===== config.mk =====
export PLATFORM = ihp-sg13g2
export DESIGN_NAME = modulator_symbol_mapper
export DESIGN_NICKNAME = d
export VERILOG_FILES = /design/src/rtl/modulator_symbol_mapper.sv
export SDC_FILE = /design/constraint.sdc
export NUM_CORES = 1
export LEC_CHECK = 0
export ABC_AREA = 1
export BUFFER_PORTS_ARGS = -buffer_cell sg13g2_buf_2
export CELL_PAD_IN_SITES_DETAIL_PLACEMENT = 1
export CELL_PAD_IN_SITES_GLOBAL_PLACEMENT = 1
export CORE_UTILIZATION = 45
export CTS_CLUSTER_SIZE = 6
export DETAILED_ROUTE_END_ITERATION = 12
export MAX_ROUTING_LAYER = Metal4
export PLACE_DENSITY = 0.89
export SYNTH_ARGS = -nofsm -noshare
export SYNTH_HDL_FRONTEND = slang
export SYNTH_SLANG_ARGS = --single-unit
export TNS_END_PERCENT = 50

===== constraint.sdc =====
create_clock -name iclk -period 2.2 [get_ports iclk]
set_clock_uncertainty 0.15 [all_clocks]
set_input_delay 0.22 -clock iclk [delete_from_list [all_inputs] [get_ports iclk]]
set_output_delay 0.22 -clock iclk [all_outputs]
set_load 0.005 [all_outputs]

===== src/rtl/modulator_symbol_mapper.sv =====
// Byte stream to BPSK/QPSK/8PSK/16QAM I/Q samples, each symbol followed by SPS-1 zero samples.
// Define MODULATOR_SYMBOL_MAPPER_SCRAMBLER_EN to XOR input bits with a x^15+x^14+1 PRBS.
module modulator_symbol_mapper #(
  parameter int W   = 8,
  parameter int SPS = 4
) (
  input  logic                iclk,
  input  logic                ireset,
  input  logic [1:0]          imode,
  input  logic [7:0]          i_tdata,
  input  logic                i_tvalid,
  output logic                o_tready,
  output logic                o_tvalid,
  output logic signed [W-1:0] o_i,
  output logic signed [W-1:0] o_q,
  input  logic                i_tready
);
  localparam int     CW    = (SPS > 1) ? $clog2(SPS) : 1;
  localparam longint AMP_L = (longint'(1) << (W-1)) - 1;

  // round-to-nearest of a*num/den in integer arithmetic, evaluated at elaboration
  function automatic longint round_frac(input longint a, input longint num, input longint den);
    return (2 * a * num + den) / (2 * den);
  endfunction

  localparam logic signed [W-1:0] AMP = W'(AMP_L);
  localparam logic signed [W-1:0] C   = W'(round_frac(AMP_L, 70711, 100000));
  localparam logic signed [W-1:0] C1  = W'(round_frac(AMP_L, 92388, 100000));
  localparam logic signed [W-1:0] C2  = W'(round_frac(AMP_L, 38268, 100000));
  localparam logic signed [W-1:0] A3  = W'(round_frac(AMP_L, 1, 3));

  function automatic logic signed [W-1:0] qam_level(input logic [1:0] b);
    case (b)
      2'b00:   return AMP;
      2'b01:   return A3;
      2'b11:   return -A3;
      default: return -AMP;
    endcase
  endfunction

  // b holds the oldest buffered bits MSB-aligned; only the top bps bits matter
  function automatic logic [2*W-1:0] map_symbol(input logic [1:0] m, input logic [3:0] b);
    logic signed [W-1:0] si;
    logic signed [W-1:0] sq;
    si = '0;
    sq = '0;
    case (m)
      2'd0: si = b[3] ? -AMP : AMP;
      2'd1: begin
        si = b[3] ? -C : C;
        sq = b[2] ? -C : C;
      end
      2'd2: begin
        case (b[3:1])
          3'b000:  begin si = C1;  sq = C2;  end
          3'b001:  begin si = C2;  sq = C1;  end
          3'b011:  begin si = -C2; sq = C1;  end
          3'b010:  begin si = -C1; sq = C2;  end
          3'b110:  begin si = -C1; sq = -C2; end
          3'b111:  begin si = -C2; sq = -C1; end
          3'b101:  begin si = C2;  sq = -C1; end
          default: begin si = C1;  sq = -C2; end
        endcase
      end
      default: begin
        si = qam_level(b[3:2]);
        sq = qam_level(b[1:0]);
      end
    endcase
    return {si, sq};
  endfunction

  logic [15:0]         sr_p0;
  logic [4:0]          cnt_p0;
  logic [CW-1:0]       sps_cnt;
  logic [1:0]          mode_r;
  logic signed [W-1:0] i_p1;
  logic signed [W-1:0] q_p1;
  logic                vld_p1;

  logic [2:0]  bps;
  logic        free;
  logic        accept;
  logic        pop;
  logic        stuff;
  logic [4:0]  rem;
  logic [15:0] sr_shift;
  logic [15:0] sr_next;
  logic [4:0]  cnt_next;
  logic [7:0]  byte_in;

  assign o_tready = (cnt_p0 <= 5'd8);

`ifdef MODULATOR_SYMBOL_MAPPER_SCRAMBLER_EN
  logic [14:0] lfsr;
  logic [14:0] lfsr_next;
  logic [7:0]  prbs;

  // PRBS output is the LFSR MSB; the first output scrambles the byte MSB
  always_comb begin
    lfsr_next = lfsr;
    prbs      = '0;
    for (int k = 7; k >= 0; k--) begin
      prbs[k]   = lfsr_next[14];
      lfsr_next = {lfsr_next[13:0], lfsr_next[14] ^ lfsr_next[13]};
    end
  end

  assign byte_in = i_tdata ^ prbs;

  always_ff @(posedge iclk) begin
    if (ireset)      lfsr <= 15'h7FFF;
    else if (accept) lfsr <= lfsr_next;
  end
`else
  assign byte_in = i_tdata;
`endif

  always_comb begin
    bps      = {1'b0, mode_r} + 3'd1;
    free     = !vld_p1 || i_tready;
    accept   = i_tvalid && o_tready;
    pop      = free && (sps_cnt == '0) && (cnt_p0 >= {2'b00, bps});
    stuff    = free && (sps_cnt != '0);
    rem      = pop ? (cnt_p0 - {2'b00, bps}) : cnt_p0;
    sr_shift = pop ? (sr_p0 << bps) : sr_p0;
    // new byte lands directly behind the bits that survive this cycle's pop
    sr_next  = accept ? (sr_shift | ({byte_in, 8'h00} >> rem)) : sr_shift;
    cnt_next = rem + (accept ? 5'd8 : 5'd0);
  end

  // Stage p0: bit buffer, mode latch, zero-stuff counter
  // Stage p1: registered constellation point or stuffed zero
  always_ff @(posedge iclk) begin
    if (ireset) begin
      sr_p0   <= '0;
      cnt_p0  <= '0;
      sps_cnt <= '0;
      mode_r  <= '0;
      vld_p1  <= 1'b0;
      i_p1    <= '0;
      q_p1    <= '0;
    end else begin
      sr_p0  <= sr_next;
      cnt_p0 <= cnt_next;
      if ((cnt_p0 == '0) && (sps_cnt == '0)) mode_r <= imode;
      if (pop) begin
        {i_p1, q_p1} <= map_symbol(mode_r, sr_p0[15:12]);
        vld_p1       <= 1'b1;
        sps_cnt      <= CW'(SPS - 1);
      end else if (stuff) begin
        i_p1    <= '0;
        q_p1    <= '0;
        vld_p1  <= 1'b1;
        sps_cnt <= sps_cnt - 1'b1;
      end else if (free) begin
        vld_p1 <= 1'b0;
      end
    end
  end

  assign o_tvalid = vld_p1;
  assign o_i      = i_p1;
  assign o_q      = q_p1;

endmodule

# Word level (Yosys, flattened, before mapping)
# Cells that the tools add are included.
[totals]
register_bits = 42
inputBits = 14
out_inout_bits = 18
wordCells = 71
[op_classes]
addsub = 4
order_cmp = 2
eq_ne = 12
shifts = 2
n_mux = 21
n_bitwise = 1
n_reduce_logical = 22
[op_table]
columns = ["cell", "count"]
rows = [
  ["$pmux 8 s3", 6],
  ["$mux 8", 6],
  ["$mux 16", 2],
  ["$or 16x16->16", 1],
  ["$shl 16x3->16", 1],
  ["$shr 16x5->16", 1],
  ["$reduce_or 2->1", 6],
  ["$eq 3x3->1 const B", 3],
  ["$logic_not 2->1", 4],
  ["$eq 2x1->1 const B", 3],
  ["$eq 2x2->1 const B", 3],
  ["$eq 3x2->1 const B", 2],
  ["$add 5x4->5", 1],
  ["$ge 5x3->1", 1],
  ["$le 5x4->1 const B", 1],
  ["$logic_and 1x1->1", 5],
  ["$logic_not 5->1", 1],
  ["$mux 5", 1],
  ["$sub 5x3->5", 1],
  ["$mux 2", 2],
  ["$mux 4", 1],
  ["$reduce_bool 2->1", 2],
  ["$add 2x1->3 const B", 1],
  ["$eq 3x1->1 const B", 1],
  ["6 further kinds", 8],
]

# Logic depth before layout (Yosys ltp)
# Gate-level depths: netlist of run 1.
[depth]
ltp_word = 8
depth_mapped = 18
ltp_nobuf = 16

# Worst setup path before layout of run 1
# Ideal clock, no wire load.
[synth_timing]
path_kind = "register to register"
startpoint = "register mode_r[0]"
endpoint = "register sr_p0[4]"
setup_ns = 0.126
arrival_time_ns = 1.502
t_required_ns = 1.924
path_slack_ns = 0.422
path_stages_with_launch = 19
path_buffers = 3
synth_period_minus_slack_ns = 1.778
path_cell_list = "dfrbpq_1 buf_8 xor2_1 nand2_1 a21oi_2 nand2_1 nand2_1 nand2_2 nand2_2 buf_4 nand2_1 o21ai_1 buf_4 inv_2 nor2_1 nand3_1 nand2_1 nand2_1 a21oi_1"
[synth_via]
elab_chain_len = 7
elab_cells_between_ends = 10
classes_between = "add/sub: 2; order compare: 1; shift: 2; mux: 3; bitwise: 1; reduce/logical: 1"
[synth_lines]
columns = ["element", "line", "text"]
rows = [
  ["start, declared", "76", "logic [1:0] mode_r;"],
  ["start signal, assigned", "146", "if ((cnt_p0 == '0) && (sps_cnt == '0)) mode_r <= imode;"],
  ["$add 2x1->3 *", "120", "bps = {1'b0, mode_r} + 3'd1;"],
  ["$ge 5x3->1", "123", "pop = free && (sps_cnt == '0) && (cnt_p0 >= {2'b00, bps});"],
  ["$logic_and 1x1->1", "123", ""],
  ["$mux 5", "125", "rem = pop ? (cnt_p0 - {2'b00, bps}) : cnt_p0;"],
  ["$shr 16x5->16", "128", "sr_next = accept ? (sr_shift | ({byte_in, 8'h00} >> rem)) : sr_shift;"],
  ["$or 16x16->16", "128", ""],
  ["$mux 16 *", "128", ""],
  ["end signal, assigned", "144", "sr_p0 <= sr_next;"],
  ["end, declared", "73", "logic [15:0] sr_p0;"],
]
# Every way passes the cells marked *; elsewhere a longest branch is shown, timed or not.
# A chain may end at the register's enable or synchronous reset.

# Final worst setup path of run 1
[layout_timing]
startpoint = "register mode_r[0]"
endpoint = "register sr_p0[12]"
# Same word-level chain as after synthesis.

==> flow_metrics.tcl, run 1 <==
set metrics [dict create \
    insertion_delay_ns 0.24 \
    max_freq_mhz 497 \
    slew_viol_final 0 \
    grt_pass1_wl_um 20900 \
    synth_seq_area_share 0.377 \
    clock_sink_count 42 \
    grt_start_max_net_pins 9 \
    vias_per_cell 5.82 \
    first_global_vias 3327 \
    min_delay_worst_endpoint "mode_r[0]" \
    timing.critical_path.required_ns 2.16 \
    hold_depth 3 \
    timing.setup.critical_path_class "flip-flop to flip-flop" \
    ys.flop_type "sg13g2_dfrbpq_1" \
    gp_routability_congestion 0.580 \
    die_extent_in_y_um 145 \
    global_route.overflow_total 0 \
    area_growth_pct 16.6 \
    layout_commonest_cell "sg13g2_nand2_1" \
    antenna_cells_inserted 0 \
    ys_top_cells_by_area "sg13g2_dfrbpq_1, sg13g2_nand2_1, sg13g2_a21oi_1, sg13g2_nand3_1, sg13g2_o21ai_1" \
    area_share_of_the_leading_cell_type_in_the_synthesized_netlist 0.377 \
    number_of_synthesized_register_bits 42 \
    io_buffers 31 \
    postRouteAntennaNets 0 \
    clock_tree.root_cell "sg13g2_buf_4" \
    drv.max_cap_violation_count 0 \
    rows 28 \
    drt-total-wl_um 13300 \
    synth.largest_area_cell "sg13g2_dfrbpq_1" \
    netlist_area_before_placement_mm2 0.00546 \
    ratio_of_cells_with_drive_above_1_in_the_final_layout 0.0989 \
    cp-start-kind "flip-flop" \
    start_util 0.471 \
    transition_time_at_the_pin_with_the_least_slew_margin_ns 0.302 \
    drt_iter0_markers 225 \
    run_status "completed" \
    nNetsFinal 576 \
    tritoncts "built" \
    drc 0 \
    grt.total_usage 0.120 \
    worstPathMaxFanout 6 \
    cts.reportedPaths.clkPinSlew_ns 0.04 \
    worst_r2r_startpoint "mode_r[0]" \
    max-clock-path-buffers 2 \
    max_slew_margin 0.880 \
    tritoncts.num_buffers 9 \
    syn_avg_cell_area_um2 12.0 \
    io_pins 32 \
    cp_data_arrival_time_ns 1.97 \
    dp.final_hpwl_um 10500 \
    final_cell_mix "sg13g2_nand2_1, sg13g2_a21oi_1, sg13g2_inv_1, sg13g2_tiehi, sg13g2_buf_1" \
    critical_path.reg2reg.endpoint "sr_p0[12]" \
    design.core.area_mm2 0.0116 \
    synth_cell_types 30 \
    fin_crit_share 0.914 \
    antenna_found_initial 0 \
    die_w_um 145 \
    via_count 3295 \
    clock_tree.htree_level_count 3 \
    post-route-min-period_ns 2.01 \
    cells_after_synthesis 456 \
    setup.worst_path.end_class "flip-flop" \
    total_number_of_tap_cells 0 \
    register_to_register_setup_slack_ns 0.19 \
    hp-class "input port to flip-flop" \
    worst_hold_startpoint "imode[0]" \
    r2r_cells 15 \
    ys_warn_count 1 \
    die_area_mm2 0.0211 \
    final-setup-viol-count 0 \
    post_drt_wl_per_cell_um 23.5 \
    hold_viol 0 \
    whs_ns 0.0318 \
    number_of_max_fanout_violations_in_the_final_report 0 \
    drtPass1Iterations 4 \
]
## state kept, by name, summed over array words and instances, names as in the netlist
| name | count |
|---|---|
| sr_p0 | 16 |
| o_i | 8 |
| o_q | 8 |
| cnt_p0 | 5 |
| mode_r | 2 |
| sps_cnt | 2 |
| o_tvalid | 1 |
## worst max-delay path, cell delays in order, from the launching register on
cell             delay [ns]
sg13g2_dfrbpq_2        0.22
sg13g2_xor2_1          0.17
sg13g2_nand2_2         0.08
sg13g2_a21oi_2         0.09
sg13g2_nand2_1         0.06
sg13g2_nand2_1         0.07
sg13g2_nand2_2         0.10
sg13g2_nand2_2         0.08
sg13g2_buf_2           0.10
sg13g2_nand2_1         0.05
sg13g2_o21ai_1         0.08
sg13g2_buf_1           0.15
sg13g2_nand2_1         0.10
sg13g2_inv_2           0.11
sg13g2_nand3_1         0.19
sg13g2_a21oi_1         0.10
## how the worst max path moves through the flow
stage,from,endpoint,slack (ns),cells after the start
2_1_floorplan,mode_r[0],sr_p0[4],0.42,18
3_3_place_gp,mode_r[0],sr_p0[10],0.22,15
4_1_cts,mode_r[0],sr_p0[11],0.08,15
6_report,mode_r[0],sr_p0[12],0.19,15
5_1_grt,mode_r[0],sr_p0[11],-0.003,15
3_5_place_dp,mode_r[0],sr_p0[10],0.11,14
## area by class of cell
type	instances	area [um^2]
clock inverters	6	32.7
tie cells	42	305
repair buffers	78	644
fillers	929	5220
flip-flops and latches	42	2060
multi-input cells	340	2920
inverters	49	272
clock buffers	9	131
## kinds of logic (layout without fill, tap and decap cells)
| group | count (synthesis) | in the layout | synth area share |
|---|---|---|---|
| compound gates | 112 | 112 | 0.196 |
| xor+xnor | 3 | 3 | 0.00798 |
| buf+inv | 73 | 142 | 0.0881 |
| flops | 42 | 42 | 0.377 |
| mux | 2 | 2 | 0.00665 |
| other cells | 1 | 42 | 0.00133 |
| simple gates | 223 | 223 | 0.323 |
## metal layers
layer / share of wire / vias to the layer above / routed length, um / track usage
Metal1: - / 1703 / - / -
Metal2: 0.54 / 1498 / 7220 / 0.229
Metal3: 0.41 / 94 / 5400 / 0.126
Metal4: 0.051 / 0 / 679 / 0.00435
Metal5: 0 / - / 0 / -
## cells in the mapped netlist, types with 2 or more instances
library cell / n
sg13g2_a21o_1: 5
sg13g2_a21oi_1: 62
sg13g2_a221oi_1: 2
sg13g2_a22oi_1: 10
sg13g2_buf_1: 18
sg13g2_buf_2: 3
sg13g2_buf_4: 2
sg13g2_dfrbpq_1: 42
sg13g2_inv_1: 47
sg13g2_inv_2: 2
sg13g2_mux2_1: 2
sg13g2_nand2_1: 118
sg13g2_nand2_2: 2
sg13g2_nand2b_1: 7
sg13g2_nand3_1: 41
sg13g2_nand4_1: 3
sg13g2_nor2_1: 37
sg13g2_nor2b_1: 2
sg13g2_nor3_1: 8
sg13g2_o21ai_1: 32
sg13g2_xor2_1: 2
## through the flow
stage	setup WS, ns	TNS, ns	util	cell area [um^2]	std cells
floorplan	0.422	0	-	5750	497
global placement	0.223	0	0.523	6060	536
detailed placement	0.106	0	0.523	6060	536
CTS	0.0780	0	0.539	6240	552
global route	-0.00275	-0.00275	0.549	6360	566
finish	0.189	0	0.549	6360	566
## what timing repair did
action / in CTS / in global routing
endpoints found under the hold margin: 2 / 0
hold buffers: 1 / 0
setup buffers: 0 / 14
endpoints found under the setup margin: 0 / 15
gates resized for setup: 0 / 8
Power of run 1 is not shown: default switching activity piles up to over one toggle a cycle in this logic, so the estimate is an artifact.
==> run 2, diff against run 1 <==
PLACE_DENSITY = 0.92   (was 0.89)
==> run 2 against run 1 <==
Against the previous run:
- routed wire length down 0.71%
- flip-flop and latch count unchanged
- sequential share of layout area up 0.22 points
- critical path type unchanged
- largest cell class unchanged
==> flow_metrics.tcl, run 2 (synthesis results as in run 1) <==
set metrics [dict create \
    run_status "completed" \
    layout_commonest_cell "sg13g2_nand2_1" \
    area_growth_pct 15.8 \
    multi_input_logic_area_mm2 0.00292 \
    global_route.usage.metal3 0.124 \
    max-clock-path-buffers 2 \
    design.core.area_mm2 0.0116 \
    via_count 3280 \
    cp_data_arrival_time_ns 2.00 \
    timing.critical_path.required_ns 2.15 \
    final-setup-viol-count 0 \
    io_pins 32 \
    nNetsFinal 572 \
    register_area_mm2 0.00206 \
    drt-total-wl_um 13200 \
    grt.total_usage 0.118 \
    setup.worst_path.end_class "flip-flop" \
    tritoncts "built" \
    die_area_mm2 0.0211 \
    final_area_mm2 0.00632 \
    clock_tree.htree_level_count 3 \
    die_extent_in_y_um 145 \
    rows 28 \
    drv.max_cap_violation_count 0 \
    worstPathMaxFanout 8 \
    drt_iter0_markers 237 \
    max_flop_register "sr_p0" \
    ratio_of_cells_with_drive_above_1_in_the_final_layout 0.0979 \
    vias_per_cell 5.84 \
    drtPass1Iterations 4 \
    worst_path_max_delay_cell "sg13g2_dfrbpq_2" \
    critical_path.cell_chain "xor2_1 -> nand2_2 -> a21oi_2 -> nand2_1 -> nand2_1 -> nand2_2 -> nand2_2 -> nand2_1 -> o21ai_1 -> buf_2 -> buf_1 -> nand2_1 -> nand3_1 -> nand3_1 -> a21oi_1" \
    antenna_found_initial 0 \
    slew_viol_final 0 \
    antenna_cells_inserted 0 \
    total_number_of_tap_cells 0 \
    io_buffers 31 \
    worst_path_most_repeated_cell "sg13g2_nand2_1" \
    gp_routability_congestion 0.630 \
    global_route.usage.metal2 0.223 \
    clock_tree.root_cell "sg13g2_buf_4" \
    max_slew_margin 0.860 \
    grt_pass1_wl_um 20900 \
    hold_viol 0 \
    die_w_um 145 \
    post-route-min-period_ns 2.04 \
    metal4_usage 0.00565 \
    hp-class "input port to flip-flop" \
    dp.final_hpwl_um 10300 \
    fin_crit_share 0.929 \
    drc 0 \
    start_util 0.471 \
    timing.setup.critical_path_class "flip-flop to flip-flop" \
    first_global_vias 3360 \
    insertion_delay_ns 0.24 \
    postRouteAntennaNets 0 \
    postLayoutCoreUtil 0.546 \
    busiest_layer "Metal2" \
    global_route.overflow_total 0 \
    filler_cell_count 933 \
    grt_start_max_net_pins 9 \
    placedInstanceArea_mm2 0.00606 \
    final_cell_mix "sg13g2_nand2_1, sg13g2_a21oi_1, sg13g2_inv_1, sg13g2_tiehi" \
    clock_sink_count 42 \
    tritoncts.num_buffers 9 \
    max_freq_mhz 489 \
    cts.reportedPaths.clkPinSlew_ns 0.04 \
    largest_register_ffs 16 \
    number_of_max_fanout_violations_in_the_final_report 0 \
    cp-start-kind "flip-flop" \
    cts_hold_buf 0 \
    worst_path_largest_cell_delay_ns 0.22 \
    transition_time_at_the_pin_with_the_least_slew_margin_ns 0.352 \
    post_drt_wl_per_cell_um 23.5 \
]
[run 2: cell count changes in the layout (fill, tap and decap cells not counted)]
cell and change:
sg13g2_nor2_2 +1, sg13g2_buf_4 -1, sg13g2_buf_1 -1, sg13g2_nor2_1 -1
sg13g2_buf_2 -1, sg13g2_dlygate4sd3_1 -1
[run 2: per-layer routing]
layer / vias to the layer above / routed length, um
Metal1: 1700 / -
Metal2: 1473 / 7150
Metal3: 107 / 5310
Metal4: 0 / 745
Metal5: - / 0
[run 2: critical path, delay by kind of cell, from the launching register on]
| kind | cells | cell delay, ns |
|---|---|---|
| XOR/XNOR | 1 | 0.18 |
| flip-flops | 1 | 0.22 |
| buffers and inverters | 2 | 0.28 |
| AO/OA/AOI/OAI | 3 | 0.31 |
| AND/OR/NAND/NOR | 9 | 0.78 |
[run 2: layout make-up]
cell class | instances | share of cell area
clock buffer | 9 | 0.0207
multi-input combinational | 340 | 0.462
clock inverter | 6 | 0.00517
tie | 42 | 0.0482
sequential | 42 | 0.326
timing repair buffer | 74 | 0.0945
inverter | 49 | 0.0431
[run 2: path summary, 6_finish.rpt]
check / from / endpoint / slack (ns) / depth (start not counted)
max: mode_r[1] / sr_p0[10] / 0.16 / 15
min: imode[1] / mode_r[1] / 0.03 / 3
max reg2reg: mode_r[1] / sr_p0[10] / 0.16 / 15
min reg2reg: o_q[3] / o_q[3] / 0.15 / 2
[run 2: repair_timing]
| item | in CTS | in global routing |
|---|---|---|
| endpoints found under the setup margin | 0 | 28 |
| setup buffers | 0 | 10 |
| resized for setup | 0 | 8 |
[run 2: through the flow]
step                      cells  setup TNS (ns)  hold WS [ns]  setup WS, ns
after floorplan             497               0         0.129         0.422
after global placement      537               0         0.139         0.266
after detailed placement    537               0         0.142        0.0912
after CTS                   552               0        0.0202        0.0457
after global routing        562       -0.000810       0.00937     -0.000810
final                       562               0        0.0271         0.157
Power of run 2 is left out for the same reason.
